## src/rtl/flostamp.sv

```systemverilog
`default_nettype none
// ============================================================================
// Module   : flostamp
// Purpose  : Encodes timed event strobes into {delay, data} words and queues
//            them in a small FIFO for a downstream delay-decoding buffer.
// Options  : FLOSTAMP_FILLER_EN - emit {127, last data} filler words so gaps
//            longer than 127 idle cycles keep their absolute timing.
// Revision : 1.0 - initial release
// ============================================================================
module flostamp #(
  parameter int fifo_size = 4
) (
  input  logic        clk,
  input  logic        rst_n,
  input  logic [15:0] data_i,
  input  logic        stb_i,
  input  logic        full_i,
  output logic [15:0] data_o,
  output logic [6:0]  delay_o,
  output logic        valid_o,
  output logic        empty_o,
  output logic        err_o
);

  localparam int              c_AW       = $clog2(fifo_size);
  localparam logic [c_AW:0]   c_DEPTH    = (c_AW+1)'(fifo_size);
  localparam logic [c_AW-1:0] c_PTR_ONE  = (c_AW)'(1);
  localparam logic [6:0]      c_GAP_MAX  = 7'd127;
  localparam logic [0:0]      c_IDLE     = 1'b0;
  localparam logic [0:0]      c_RUN      = 1'b1;

  logic [0:0]      r_state;
  logic [6:0]      r_gap;
  logic [15:0]     r_last_data;
  logic [22:0]     r_mem [fifo_size];
  logic [c_AW-1:0] r_wr_ptr;
  logic [c_AW-1:0] r_rd_ptr;
  logic [c_AW:0]   r_count;
  logic            r_valid;
  logic            r_err;
  logic            r_empty;
  logic [15:0]     r_data;
  logic [6:0]      r_delay;

  logic [6:0]      w_gap_inc;
  logic            w_filler;
  logic            w_wr;
  logic [22:0]     w_wr_word;
  logic            w_pop;
  logic            w_full;
  logic            w_accept;
  logic [c_AW:0]   w_count_next;

  always_comb begin
    w_gap_inc = (r_gap == c_GAP_MAX) ? r_gap : r_gap + 7'd1;
`ifdef FLOSTAMP_FILLER_EN
    // The filler fires on the idle cycle that brings the gap to 127, so the
    // filler itself accounts for that cycle and no idle time is lost.
    w_filler  = (r_state == c_RUN) && !stb_i && (w_gap_inc == c_GAP_MAX);
`else
    w_filler  = 1'b0;
`endif
    w_wr         = stb_i || w_filler;
    w_wr_word    = stb_i ? {r_gap, data_i} : {c_GAP_MAX, r_last_data};
    w_pop        = (r_count != '0) && !full_i;
    w_full       = (r_count == c_DEPTH);
    w_accept     = w_wr && (!w_full || w_pop);
    w_count_next = r_count + (c_AW+1)'(w_accept) - (c_AW+1)'(w_pop);
  end

  // Storage carries no reset; validity is defined entirely by the pointers.
  always_ff @(posedge clk) begin
    if (rst_n && w_accept) begin
      r_mem[r_wr_ptr] <= w_wr_word;
    end
  end

  always_ff @(posedge clk) begin
    if (!rst_n) begin
      r_state     <= c_IDLE;
      r_gap       <= 7'd0;
      r_last_data <= 16'd0;
      r_wr_ptr    <= '0;
      r_rd_ptr    <= '0;
      r_count     <= '0;
      r_valid     <= 1'b0;
      r_err       <= 1'b0;
      r_empty     <= 1'b1;
      r_data      <= 16'd0;
      r_delay     <= 7'd0;
    end else begin
      r_gap <= w_wr ? 7'd0 : w_gap_inc;
      if (stb_i) begin
        r_state     <= c_RUN;
        r_last_data <= data_i;
      end
      if (w_accept) begin
        r_wr_ptr <= r_wr_ptr + c_PTR_ONE;
      end
      if (w_pop) begin
        r_rd_ptr <= r_rd_ptr + c_PTR_ONE;
        r_data   <= r_mem[r_rd_ptr][15:0];
        r_delay  <= r_mem[r_rd_ptr][22:16];
      end
      r_valid <= w_pop;
      r_err   <= w_wr && !w_accept;
      r_count <= w_count_next;
      r_empty <= (w_count_next == '0);
    end
  end

  assign data_o  = r_data;
  assign delay_o = r_delay;
  assign valid_o = r_valid;
  assign empty_o = r_empty;
  assign err_o   = r_err;

endmodule
`default_nettype wire

```

## config.mk

```make
export PLATFORM = asap7
export DESIGN_NAME = flostamp
export DESIGN_NICKNAME = d
export VERILOG_FILES = /design/src/rtl/flostamp.sv
export SDC_FILE = /design/constraint.sdc
export NUM_CORES = 1
export LEC_CHECK = 0
export ABC_AREA = 1
export BUFFER_PORTS_ARGS = -buffer_cell BUFx4_ASAP7_75t_R
export CORE_MARGIN = 1.2
export CORE_UTILIZATION = 61
export CORNER = BC
export DETAILED_ROUTE_END_ITERATION = 12
export GPL_ROUTABILITY_DRIVEN = 0
export GPL_TIMING_DRIVEN = 1
export PLACE_DENSITY = 0.9
export SYNTH_ARGS = -nofsm -noshare
export SYNTH_HDL_FRONTEND = slang
export SYNTH_SLANG_ARGS = --single-unit
```

## constraint.sdc

```tcl
# times in ps, capacitances in fF
create_clock -name clk -period 290 [get_ports clk]
set_clock_uncertainty 5 [all_clocks]
set_input_delay 0 -clock clk [delete_from_list [all_inputs] [get_ports clk]]
set_output_delay 0 -clock clk [all_outputs]
set_load 0.5 [all_outputs]
```

## asap7_excerpts/config.mk

```make
# From asap7/config.mk (excerpt)
# A value set with ?= is a default, which the design's own settings replace.
export DONT_USE_CELLS          = *x1p*_ASAP7* *xp*_ASAP7*
export DONT_USE_CELLS          += SDF* ICG*
export PLACE_DENSITY ?= 0.60
export MIN_ROUTING_LAYER       ?= M2
export MIN_CLK_ROUTING_LAYER   ?= M4
export MAX_ROUTING_LAYER       ?= M7
```

## asap7_excerpts/tech.lef

```lef
# From asap7/lef/asap7_tech_1x_201209.lef (excerpt)
LAYER M2
  TYPE ROUTING ;
  DIRECTION HORIZONTAL ;
  WIDTH 0.018 ;
  PITCH 0.045 0.036 ;
END M2
LAYER M3
  TYPE ROUTING ;
  DIRECTION VERTICAL ;
  PITCH 0.036 ;
  WIDTH 0.018 ;
END M3
LAYER M4
  TYPE ROUTING ;
  DIRECTION HORIZONTAL ;
  PITCH 0.048 ;
  WIDTH 0.024 ;
END M4
LAYER M5
  TYPE ROUTING ;
  DIRECTION VERTICAL ;
  PITCH 0.048 ;
  WIDTH 0.024 ;
END M5
LAYER M6
  TYPE ROUTING ;
  DIRECTION HORIZONTAL ;
  PITCH 0.064 ;
  WIDTH 0.032 ;
END M6
LAYER M7
  TYPE ROUTING ;
  DIRECTION VERTICAL ;
  PITCH 0.064 ;
  WIDTH 0.032 ;
  TYPE ROUTING ;
  DIRECTION VERTICAL ;
END M7
# From asap7/lef/asap7sc7p5t_28_R_1x_220121a.lef (excerpt)
SITE asap7sc7p5t
  CLASS CORE ;
  SIZE 0.054 BY 0.270 ;
END asap7sc7p5t
```

## asap7_excerpts/setRC.tcl

```tcl
# From asap7/setRC.tcl (excerpt)
# Resistance in kohm and capacitance in fF, per um of wire. Final timing uses extracted values instead.
set_layer_rc -layer M2 -resistance 4.62311E-02 -capacitance 1.84542E-01
set_layer_rc -layer M3 -resistance 3.63251E-02 -capacitance 1.53955E-01
set_layer_rc -layer M4 -resistance 2.03083E-02 -capacitance 1.89434E-01
set_layer_rc -layer M5 -resistance 1.93005E-02 -capacitance 1.71593E-01
set_layer_rc -layer M6 -resistance 1.18619E-02 -capacitance 1.76146E-01
set_layer_rc -layer M7 -resistance 1.25311E-02 -capacitance 1.47030E-01
set_wire_rc -signal -resistance 3.23151E-02 -capacitance 1.73323E-01
set_wire_rc -clock -resistance 5.13971E-02 -capacitance 1.44549E-01
```

## asap7_excerpts/cells.lib

```liberty
/* Parts of the Liberty data used for synthesis and timing (excerpt, values as in the source). It
   holds, for a selection of cell families, the type with the most instances after synthesis of the
   first run. Some cells of the worst setup path after synthesis of the first run are included.
   Delay tables are given for some arcs of that path, cut to the rows and columns near its slews and
   loads. Where several tables fit an arc's edges, the slowest sets its delay; tables that set no
   delay on this path are left out. Further tables are examples, with their first few index points
   only. Units and nominal conditions, the same in each file, are given once. Everything else is
   left out. */
/* asap7/lib/NLDM/asap7sc7p5t_AO_RVT_FF_nldm_211120.lib.gz */
library (asap7sc7p5t_AO_RVT_FF_nldm_211120) {
  delay_model : table_lookup;
  capacitive_load_unit (1,ff);
  leakage_power_unit : "1pW";
  time_unit : "1ps";
  voltage_unit : "1V";
  input_threshold_pct_fall : 50;
  input_threshold_pct_rise : 50;
  nom_temperature : 0;
  nom_voltage : 0.77;
  output_threshold_pct_fall : 50;
  output_threshold_pct_rise : 50;
  slew_lower_threshold_pct_fall : 10;
  slew_lower_threshold_pct_rise : 10;
  slew_upper_threshold_pct_fall : 90;
  slew_upper_threshold_pct_rise : 90;
  operating_conditions (PVT_0P77V_0C) {
    process : 1;
    temperature : 0;
    voltage : 0.77;
  }
  lu_table_template (delay_template_7x7_x1) {
    variable_1 : input_net_transition;
    variable_2 : total_output_net_capacitance;
  }
  cell (AO21x1_ASAP7_75t_R) {
    area : 0.08748;
    leakage_power () {
      value : 82.0151;
    }
    pin (Y) {
      direction : output;
      function : "(A1 * A2) + (B)";
      max_capacitance : 46.08;
    }
    pin (A1) {
      direction : input;
      capacitance : 0.620008;
      rise_capacitance : 0.620008;
      fall_capacitance : 0.611597;
    }
    pin (A2) {
      direction : input;
      capacitance : 0.634173;
      rise_capacitance : 0.634173;
      fall_capacitance : 0.634001;
    }
    pin (B) {
      direction : input;
      capacitance : 0.634463;
      rise_capacitance : 0.626818;
      fall_capacitance : 0.634463;
    }
  }
  cell (AOI21x1_ASAP7_75t_R) {
    area : 0.11664;
    pin (Y) {
      direction : output;
      function : "(!A1 * !B) + (!A2 * !B)";
      max_capacitance : 23.04;
      timing () {
        related_pin : "B";
        timing_sense : negative_unate;
        timing_type : combinational;
        when : "(A1 * !A2)";
        cell_rise (delay_template_7x7_x1) {
          index_1 ("5, 10, 20");
          index_2 ("0.36, 0.72");
          values ( \
            "6.58224, 7.57425", \
            "8.05003, 9.04459", \
            "10.1169, 11.4443" \
          );
        }
      }
    }
    pin (A1) {
      direction : input;
      capacitance : 1.23979;
      rise_capacitance : 1.22328;
      fall_capacitance : 1.23979;
    }
    pin (A2) {
      direction : input;
      capacitance : 1.08977;
      rise_capacitance : 1.08884;
      fall_capacitance : 1.08977;
    }
    pin (B) {
      direction : input;
      capacitance : 1.24162;
      rise_capacitance : 1.24162;
      fall_capacitance : 1.23913;
    }
  }
}
/* asap7/lib/NLDM/asap7sc7p5t_INVBUF_RVT_FF_nldm_220122.lib.gz */
library (asap7sc7p5t_INVBUF_RVT_FF_nldm_211120) {
  lu_table_template (delay_template_7x7_x1) {
    variable_1 : input_net_transition;
    variable_2 : total_output_net_capacitance;
  }
  cell (BUFx2_ASAP7_75t_R) {
    area : 0.0729;
    pin (Y) {
      direction : output;
      function : "A";
      max_capacitance : 92.16;
      timing () {
        related_pin : "A";
        timing_sense : positive_unate;
        timing_type : combinational;
        cell_fall (delay_template_7x7_x1) {
          index_1 ("5, 10, 20");
          index_2 ("5.76, 11.52, 23.04");
          values ( \
            "19.421, 26.363, 39.8217", \
            "21.0313, 27.9712, 41.4448", \
            "24.1683, 31.066, 44.5322" \
          );
        }
      }
    }
    pin (A) {
      direction : input;
      capacitance : 0.577042;
      rise_capacitance : 0.577042;
      fall_capacitance : 0.576706;
    }
  }
  cell (INVx1_ASAP7_75t_R) {
    area : 0.04374;
    pin (Y) {
      direction : output;
      function : "!A";
      max_capacitance : 46.08;
      timing () {
        related_pin : "A";
        timing_sense : negative_unate;
        timing_type : combinational;
        cell_fall (delay_template_7x7_x1) {
          index_1 ("20, 40");
          index_2 ("1.44, 2.88, 5.76, 11.52");
          values ( \
            "10.1602, 14.3589, 21.2492, 34.4354", \
            "13.0167, 18.6943, 27.2499, 40.9069" \
          );
        }
      }
    }
    pin (A) {
      direction : input;
      capacitance : 0.683716;
      rise_capacitance : 0.683678;
      fall_capacitance : 0.683716;
    }
  }
}
/* asap7/lib/NLDM/asap7sc7p5t_OA_RVT_FF_nldm_211120.lib.gz */
library (asap7sc7p5t_OA_RVT_FF_nldm_211120) {
  cell (OA21x2_ASAP7_75t_R) {
    area : 0.10206;
    leakage_power () {
      value : 118.393;
    }
    pin (Y) {
      direction : output;
      function : "(A1 * B) + (A2 * B)";
      max_capacitance : 92.16;
    }
    pin (A1) {
      direction : input;
      capacitance : 0.618357;
      rise_capacitance : 0.61012;
      fall_capacitance : 0.618357;
    }
    pin (A2) {
      direction : input;
      capacitance : 0.64849;
      rise_capacitance : 0.64849;
      fall_capacitance : 0.648421;
    }
    pin (B) {
      direction : input;
      capacitance : 0.636321;
      rise_capacitance : 0.636321;
      fall_capacitance : 0.629252;
    }
  }
}
/* asap7/lib/NLDM/asap7sc7p5t_SIMPLE_RVT_FF_nldm_211120.lib.gz */
library (asap7sc7p5t_SIMPLE_RVT_FF_nldm_250407) {
  lu_table_template (delay_template_7x7) {
    variable_1 : input_net_transition;
    variable_2 : total_output_net_capacitance;
  }
  cell (FAx1_ASAP7_75t_R) {
    area : 0.20412;
    pin (CON) {
      direction : output;
      function : "(!A * !B) + (!A * !CI) + (!B * !CI)";
      max_capacitance : 46.08;
    }
    pin (SN) {
      direction : output;
      function : "(A * B * !CI) + (A * !B * CI) + (!A * B * CI) + (!A * !B * !CI)";
      max_capacitance : 46.08;
      timing () {
        related_pin : "B";
        timing_sense : positive_unate;
        timing_type : combinational;
        when : "(A * !CI)";
        cell_rise (delay_template_7x7) {
          index_1 ("20, 40, 80");
          index_2 ("1.44, 2.88");
          values ( \
            "37.3723, 54.8594", \
            "42.728, 60.7371", \
            "50.2558, 70.4982" \
          );
        }
      }
    }
    pin (A) {
      direction : input;
      capacitance : 2.04328;
      rise_capacitance : 2.04328;
      fall_capacitance : 2.0414;
    }
    pin (B) {
      direction : input;
      capacitance : 2.24198;
      rise_capacitance : 2.23871;
      fall_capacitance : 2.24198;
    }
    pin (CI) {
      direction : input;
      capacitance : 1.65129;
      rise_capacitance : 1.64904;
      fall_capacitance : 1.65129;
    }
  }
  cell (NAND2x1_ASAP7_75t_R) {
    area : 0.08748;
    cell_leakage_power : 73.0228;
    leakage_power () {
      value : 73.0228;
    }
    pin (Y) {
      direction : output;
      function : "(!A) + (!B)";
      max_capacitance : 46.08;
    }
    pin (A) {
      direction : input;
      capacitance : 1.07898;
      rise_capacitance : 1.07898;
      fall_capacitance : 1.04531;
    }
    pin (B) {
      direction : input;
      capacitance : 1.08055;
      rise_capacitance : 1.07894;
      fall_capacitance : 1.08055;
    }
  }
}
/* asap7/lib/NLDM/asap7sc7p5t_SEQ_RVT_FF_nldm_220123.lib */
library (asap7sc7p5t_SEQ_RVT_FF_nldm_220123) {
  power_lut_template (passive_power_template_7x1) {
    variable_1 : input_transition_time;
  }
  cell (DFFHQNx1_ASAP7_75t_R) {
    area : 0.2916;
    leakage_power () {
      value : 150.698;
    }
    pin (QN) {
      direction : output;
      function : "IQN";
      max_capacitance : 46.08;
    }
    pin (CLK) {
      direction : input;
      capacitance : 0.52201;
      rise_capacitance : 0.517449;
      fall_capacitance : 0.52201;
      internal_power () {
        when : "(!D * !QN)";
        fall_power (passive_power_template_7x1) {
          index_1 ("5, 10, 20");
          values ( \
            "0.729938, 0.724046, 0.718802" \
          );
        }
      }
    }
    pin (D) {
      direction : input;
      capacitance : 0.62135;
      rise_capacitance : 0.62135;
      fall_capacitance : 0.619256;
    }
    ff (IQN,IQNN) {
      clocked_on : "CLK";
      next_state : "!D";
    }
  }
}
```

# The excerpt's cells in the synthesized netlist of the first run
# synth_cell_usage
cell_type	n	total_area_um2
DFFHQNx1	148	43.157
OA21x2	120	12.247
NAND2x1	120	10.498
AO21x1	82	7.173
INVx1	57	2.493
BUFx2	27	1.968
AOI21x1	14	1.633
FAx1	1	0.204
other types (16)	158	17.904
all cells	727	97.278

# Slew, load and delay along the worst setup path after synthesis of the first run
# OpenSTA, ideal clock, no wires.
# synth_launch
kind	reg2reg
launch_clk_at_ps	0.0
# synth_path_arcs
cell_type	pins	edges	input_slew_ps	fanout	load_cap_fF	cell_delay_ps
DFFHQNx1	CLK -> QN	rise -> rise	0.0	3	3.86	44.1
INVx1	A -> Y	rise -> fall	31.4	3	3.04	17.3
OAI21x1	A1 -> Y	fall -> rise	21.7	1	0.69	11.8
BUFx3	A -> Y	rise -> rise	13.9	10	10.35	22.9
INVx2	A -> Y	rise -> fall	23.7	7	4.25	12.5
BUFx2	A -> Y	fall -> fall	15.6	10	10.44	28.4
NAND2x1	B -> Y	fall -> rise	28.6	1	2.24	17.4
FAx1	B -> SN	rise -> rise	20.8	2	2.28	47.7
AOI21x1	A1 -> Y	rise -> fall	54.4	1	1.24	15.3
AOI21x1	B -> Y	fall -> rise	19.1	1	0.62	10.9
# synth_path_end
t_arrival_ps	228.4
t_required_ps	270.4
slack_ps	42.0

==> metrics.txt, run 1 <==
sequential cell area fraction in the yosys report 44.4%; Worst Hold Slack around 1.8 ps; Power per Cell Area 31500 mW/mm2; slack of the worst reg-to-reg path 48 ps; final worst-path cycle share 83.3%; setup bufs post-CTS 0; final hold vios 0; cell type contributing the most total cell area after synthesis DFFHQNx1_ASAP7_75t_R; M4 layer wire length in the routed design around 180 um; DRC violations left 0; worst vdd rail ir drop 8.57 mV; total clock sinks 148; area inside the core boundary between 150 and 200 um2; average wire length per cell after detail routing 1.84 um; status finished clean; arrival time of the worst setup path around 290 ps; clock input transition at the sequential cells of the worst setup and hold paths 12 ps; data required time at the worst endpoint 338 ps; antenna diode count 0; clock tree from TritonCTS done; count of buffering cells on the critical path with inverters included 1; hold wc startpoint data_i[4]; sequential share of power between 40% and 50%; Die X 15.0 um; H-Tree Level Count 4; Synthesis Warnings 1; GRT overflow 0; worst min-delay path class in -> reg; Post-Place Setup Slack 49.0 ps; routed vias between 6000 and 7000; Crit path top cell by count NAND2x2_ASAP7_75t_R; logic depth of the worst path, buffers included 7; most frequent cell after synthesis DFFHQNx1_ASAP7_75t_R; slew at the pin closest to its max-slew limit roughly 140 ps; net switching share of the total power 28.8%; power share of the clock group 26.2%; layout cell share with drive strength beyond 1 37.9%; vias in the first global route between 5000 and 6000; M2 routed wirelength after detailed routing 663 um; category of the worst setup path launch point register; Critical Path Slowest Stage Cell DFFHQNx1_ASAP7_75t_R; overall fraction of global-route tracks in use 9.54%; worst setup path endpoint r_mem[2][16]; buffer type at the clock tree root BUFx4_ASAP7_75t_R; number of max-slew violations in the final report 0; number of buffer cells added on primary ports 45; Critical Path Max Stage Delay 55 ps; relative contribution of combinational cells to total power 33.3%; worst reg2reg path startpoint r_count[1]; number of distinct library cell variants in the gate-level netlist after synthesis 24; Final TNS setup 0 ps; Max Root-Sink Buffers 2; maximum number of pins on one net before global-route repair 49; Cell Rows 46; clock period minus worst slack 242 ps; most area-consuming cells after synthesis DFFHQNx1_ASAP7_75t_R, OA21x2_ASAP7_75t_R, NAND2x1_ASAP7_75t_R; crit path from r_count[1]; share of synthesized flip-flops with an asynchronous set or reset 0%; area share of the leading cell type in the synthesized netlist around 44%; Cell Chain, Critical Path NAND2x2 -> OAI21x1 -> NOR2x2 -> NAND2x2 -> BUFx6f -> NAND2x1 -> OA21x2; mean cell area of the mapped netlist 0.134 um2; total of endpoints with negative setup slack in the final report 0; cell count after synthesis about 730; first-pass GRT wire length 2810 um; first-iteration detailed-routing DRC count around 120; Die Outline Area 226 um2; family with the most delay on the worst path simple AND/OR/NAND/NOR gates; timing-limited maximum frequency 4.14 GHz; area added between synthesis and finish 13.9%; top fanout value on the critical path 46; net switching power of the design 1.01 mW; relative slew slack 56.4%; Gates resized, CTS repair 0; iteration count of the initial detailed-routing pass 4; total wire length after detailed routing 1690 um; count of state elements after synthesis 148; DRT antenna net count 0; Core Util, Final 70.9%; TritonCTS buffer count 17; routed wl M3 approximately 820 um; overall power of the completed layout between 3 and 4 mW; Post-DP HPWL around 1100 um; clock insertion delay at the later pin of the skew report 63 ps; vertical die dimension ~15 um; Synth Net Count 748; RSZ-0062 raised after global routing no; Crit Path Class reg -> reg; Worst Setup Slack, final 48.4 ps; Internal Dissipation 2.49 mW; number of ports placed on the die boundary 46; NumNets Final 837; area of the mapped netlist 97.3 um2; initial cell density of the core 62.3%; number of cells traversed by the worst register-to-register path 7; CP Capture Type register; max-cap violations 0; most common flop cell mapped by yosys DFFHQNx1_ASAP7_75t_R; most common library cells after synthesis DFFHQNx1_ASAP7_75t_R, NAND2x1_ASAP7_75t_R, OA21x2_ASAP7_75t_R; endpoint of the lowest-slack register-to-register path r_mem[2][16]; total of fill cells in the finished design between 700 and 800; vias per cell 6.79; Leakage 69.0 nW
metal layers:
| layer | part of all wire [%] | up-vias | GRT usage, % |
|---|---|---|---|
| M4 | 10 | 41 | 2.62 |
| M2 | 39 | 3362 | 22.3 |
| M1 | - | 2519 | - |
| M3 | 48 | 331 | 18.6 |
| M5 | 2.4 | 0 | 3.07 |
| M6 | 0 | 0 | 0 |
| M7 | 0 | - | 0 |
worst min path at each step:
stage                                 end  slack [ps]  cells past startpoint
final                      r_last_data[4]           2                      5
after CTS                 r_last_data[12]         0.2                      5
after global routing          r_mem[2][7]         0.2                      5
after floorplan                     err_o           8                      3
after global placement              err_o          29                      4
after detailed placement            err_o          30                      2
cell families after synthesis:
family | Yosys count | share of synthesized area, %
adder cells (fa/ha/maj) | 1 | 0.210
flip-flops | 148 | 44.4
AO/OA/AOI/OAI | 252 | 26.0
buffers and inverters | 107 | 8.74
AND/OR/NAND/NOR | 212 | 19.6
XOR/XNOR | 7 | 1.15
tightest hold or removal path, cell delays in order:
cell,delay (ps)
BUFx2_ASAP7_75t_R,10
BUFx4_ASAP7_75t_R,17
BUFx2_ASAP7_75t_R,12
AO21x1_ASAP7_75t_R,21
AND2x2_ASAP7_75t_R,19
what timing repair did:
item                                    in CTS  in global routing
endpoints found under the setup margin       0                  0
hold endpoints to repair                   144                  9
hold buffers                                56                  3
final cells by class:
cell class	instances	area (um2)	share of cell area, %
tap	92	2.68	2.42
inverter	60	2.68	2.42
multi-input combinational	472	45.6	41.2
sequential	148	43.2	38.9
clock buffer	26	5.96	5.38
timing repair buffer	117	10.2	9.21
clock inverter	6	0.496	0.447
registers in the layout, summed over array words and instances (netlist names), 2 cells and up:
signal and cells:
r_count 3, r_rd_ptr 2, data_o 16, r_mem 92, r_last_data 16, delay_o 7
r_wr_ptr 2, r_gap 7
layout by cell type, fill, tap and decap left out, drive strengths merged:
cell type | netlist | final
DFFHQN | 148 | 148
BUF | 47 | 143
NAND2 | 126 | 126
OA21 | 120 | 120
AO21 | 82 | 82
INV | 60 | 66
NOR2 | 53 | 53
OAI21 | 36 | 36
AND2 | 28 | 28
AOI21 | 14 | 14
XNOR2 | 4 | 4
XOR2 | 3 | 3
AND3 | 3 | 3
OR4 | 1 | 1
NAND3 | 1 | 1
FA | 1 | 1
power groups by stage:
stage	sequential [mW]	clock (mW)	combinational (mW)
after floorplan	1.42	0	1.00
after global placement	1.43	0	1.11
after detailed placement	1.44	0	1.13
after CTS	1.42	0.915	1.16
after global routing	1.43	0.941	1.22
final	1.42	0.914	1.16
stage by stage:
| step | instance area [um2] | std cells |
|---|---|---|
| floorplan | 97.3 | 727 |
| global placement | 100 | 830 |
| detailed placement | 100 | 830 |
| CTS | 111 | 918 |
| global route | 111 | 921 |
| finish | 111 | 921 |
No activity file was read; power rests on OpenSTA's default activity.
==> inputs of run 2 (changes only) <==
==> constraint.sdc (replaced) <==
# times in ps, capacitances in fF
create_clock -name clk -period 250 [get_ports clk]
set_clock_uncertainty 5 [all_clocks]
set_input_delay 0 -clock clk [delete_from_list [all_inputs] [get_ports clk]]
set_output_delay 0 -clock clk [all_outputs]
set_load 0.5 [all_outputs]
==> run 2 against run 1 <==
Net effect: utilization down 0.54 points; sequential power up 15%; critical path depth unchanged; die area unchanged; fmax up 1.9%; clock power down 4.6%; final area down 0.76%; global-route usage down 0.29 points; count of clock-buffer cells in the layout up 4; cell count up 0.33%; wire length down 3.2%; critical path type unchanged.
==> metrics.txt, run 2 (same netlist as run 1, synthesis figures left out) <==
Critical Path Slowest Stage Cell DFFHQNx1_ASAP7_75t_R; Crit path top cell by count AOI21x1_ASAP7_75t_R; clock insertion delay at the later pin of the skew report 62 ps; hold wc startpoint data_i[6]; Worst Setup Slack, final 13.0 ps; Max Root-Sink Buffers 2; area added between synthesis and finish 13.0%; status finished clean; total clock sinks 148; Gates resized, CTS repair 0; number of cells traversed by the worst register-to-register path 7; layout cell share with drive strength beyond 1 38.1%; max-cap violations 0; vias in the first global route 5812; worst min-delay path class in -> reg; setup bufs post-CTS 0; GRT overflow 0; area inside the core boundary 156 um2; Post-Place Setup Slack between 9 and 10 ps; CP Capture Type register; crit path from r_count[1]; routed wl M3 778 um; number of max-slew violations in the final report 0; maximum number of pins on one net before global-route repair 49; first-iteration detailed-routing DRC count 93; worst vdd rail ir drop 8.50 mV; overall power of the completed layout around 3.9 mW; buffer type at the clock tree root BUFx4_ASAP7_75t_R; timing-limited maximum frequency 4.22 GHz; clock tree from TritonCTS done; endpoint of the lowest-slack register-to-register path empty_o; clock input transition at the sequential cells of the worst setup and hold paths roughly 11 ps; number of buffer cells added on primary ports 45; number of ports placed on the die boundary 46; total placed cells including tap cells 829; Hold Path Depth 5; M2 routed wirelength after detailed routing 662 um; DRT antenna net count 0; initial cell density of the core 62.3%; M4 layer wire length in the routed design around 170 um; routed vias 6295; Leakage 68.0 nW; NumNets Final between 800 and 900; Cell Chain, Critical Path NAND2x2 -> OAI21x1 -> XOR2x2 -> AND2x2 -> FAx1 -> AOI21x1 -> AOI21x1; Die Outline Area 226 um2; most frequent cells in the layout DFFHQNx1_ASAP7_75t_R, NAND2x1_ASAP7_75t_R, OA21x2_ASAP7_75t_R; Crit Path Class reg -> reg; max reg flops 92; category of the worst setup path launch point register; data required time at the worst endpoint 299 ps; overall fraction of global-route tracks in use 9.25%; iteration count of the initial detailed-routing pass 3; slack of the worst reg-to-reg path 13 ps; final hold vios 0; first-pass GRT wire length 2750 um; Critical Path Max Stage Delay around 55 ps; total of endpoints with negative setup slack in the final report 0; final worst-path cycle share 94.8%; vertical die dimension 15.0 um; worst reg2reg path startpoint r_count[1]; vias per cell 6.81; largest register by flop count r_mem; average wire length per cell after detail routing 1.77 um; antenna diode count 0; TritonCTS buffer count 17; RSZ-0062 raised after global routing no; relative slew slack a little over 60%; Hold Path Sink r_last_data[6]; most common cell after layout, fill and taps aside DFFHQNx1_ASAP7_75t_R; clock period minus worst slack 237 ps; arrival time of the worst setup path approximately 290 ps; total wire length after detailed routing 1640 um; H-Tree Level Count 4; final instance count without filler cells roughly 920; Final TNS setup 0 ps; slew at the pin closest to its max-slew limit 123 ps; Die X 15.0 um; Cell Rows 46; top fanout value on the critical path 5; Power per Cell Area 35100 mW/mm2; Post-DP HPWL 1030 um; DRC violations left 0
==> run 2: cell count changes in the layout (fill, tap and decap cells not counted), moves of 2 or more <==
cell	delta
INVx3_ASAP7_75t_R	-3
INVx5_ASAP7_75t_R	-2
BUFx24_ASAP7_75t_R	-3
BUFx3_ASAP7_75t_R	-4
BUFx4f_ASAP7_75t_R	+2
BUFx2_ASAP7_75t_R	+11
BUFx6f_ASAP7_75t_R	+3
==> run 2: how the worst max path moves through the flow <==
| stage | to | slack (ps) | depth (start not counted) |
|---|---|---|---|
| after detailed placement | empty_o | 9 | 7 |
| after CTS | empty_o | 13 | 7 |
| final | empty_o | 13 | 7 |
| after floorplan | empty_o | 2 | 9 |
| after global placement | empty_o | 18 | 7 |
| after global routing | empty_o | 8 | 7 |
==> run 2: per-layer routing <==
layer	share of wire, %	GRT usage [%]	vias to the layer above
M1	-	-	2526
M2	40	22.4	3408
M3	47	17.4	325
M4	10	3.21	36
M5	1.7	2.24	0
M6	0	0	0
M7	0	0	-
==> run 2: worst max-delay path, delay by kind of cell (launching register included) <==
kind / cells / cell delay [ps]
xor gates and xnor gates: 1 / 33
AOI/OAI and AO/OA: 3 / 49
DFF: 1 / 55
adders and majority gates: 1 / 51
and+or+nand+nor: 2 / 36
==> run 2: cell type report <==
class	instances	area, um2
inverter	60	2.68
clock inverter	1	0.0729
clock buffer	30	5.09
fill	712	46.3
tap	92	2.68
sequential	148	43.2
timing repair buffer	121	10.7
multi-input combinational	472	45.6
==> run 2: power by group <==
group	switching, mW	internal [mW]	total, mW	leakage [nW]
Combinational	0.585	0.762	1.35	41.2
Clock	0.327	0.545	0.872	4.69
Sequential	0.206	1.43	1.64	22.1
Total	1.12	2.74	3.86	68.0
==> run 2: what timing repair did <==
action                                  in CTS  in global routing
endpoints found under the hold margin      146                  0
hold buffers                                64                  0
endpoints found under the setup margin       0                  0
==> run 2: per-stage QoR <==
stage / hold WS [ps] / cell area [um2] / util [%]
floorplan: 8.20 / 97.3 / -
global placement: 28.9 / 100 / 64.1
detailed placement: 29.6 / 100 / 64.1
CTS: 0.604 / 110 / 70.4
global route: 0.346 / 110 / 70.4
finish: 2.92 / 110 / 70.4
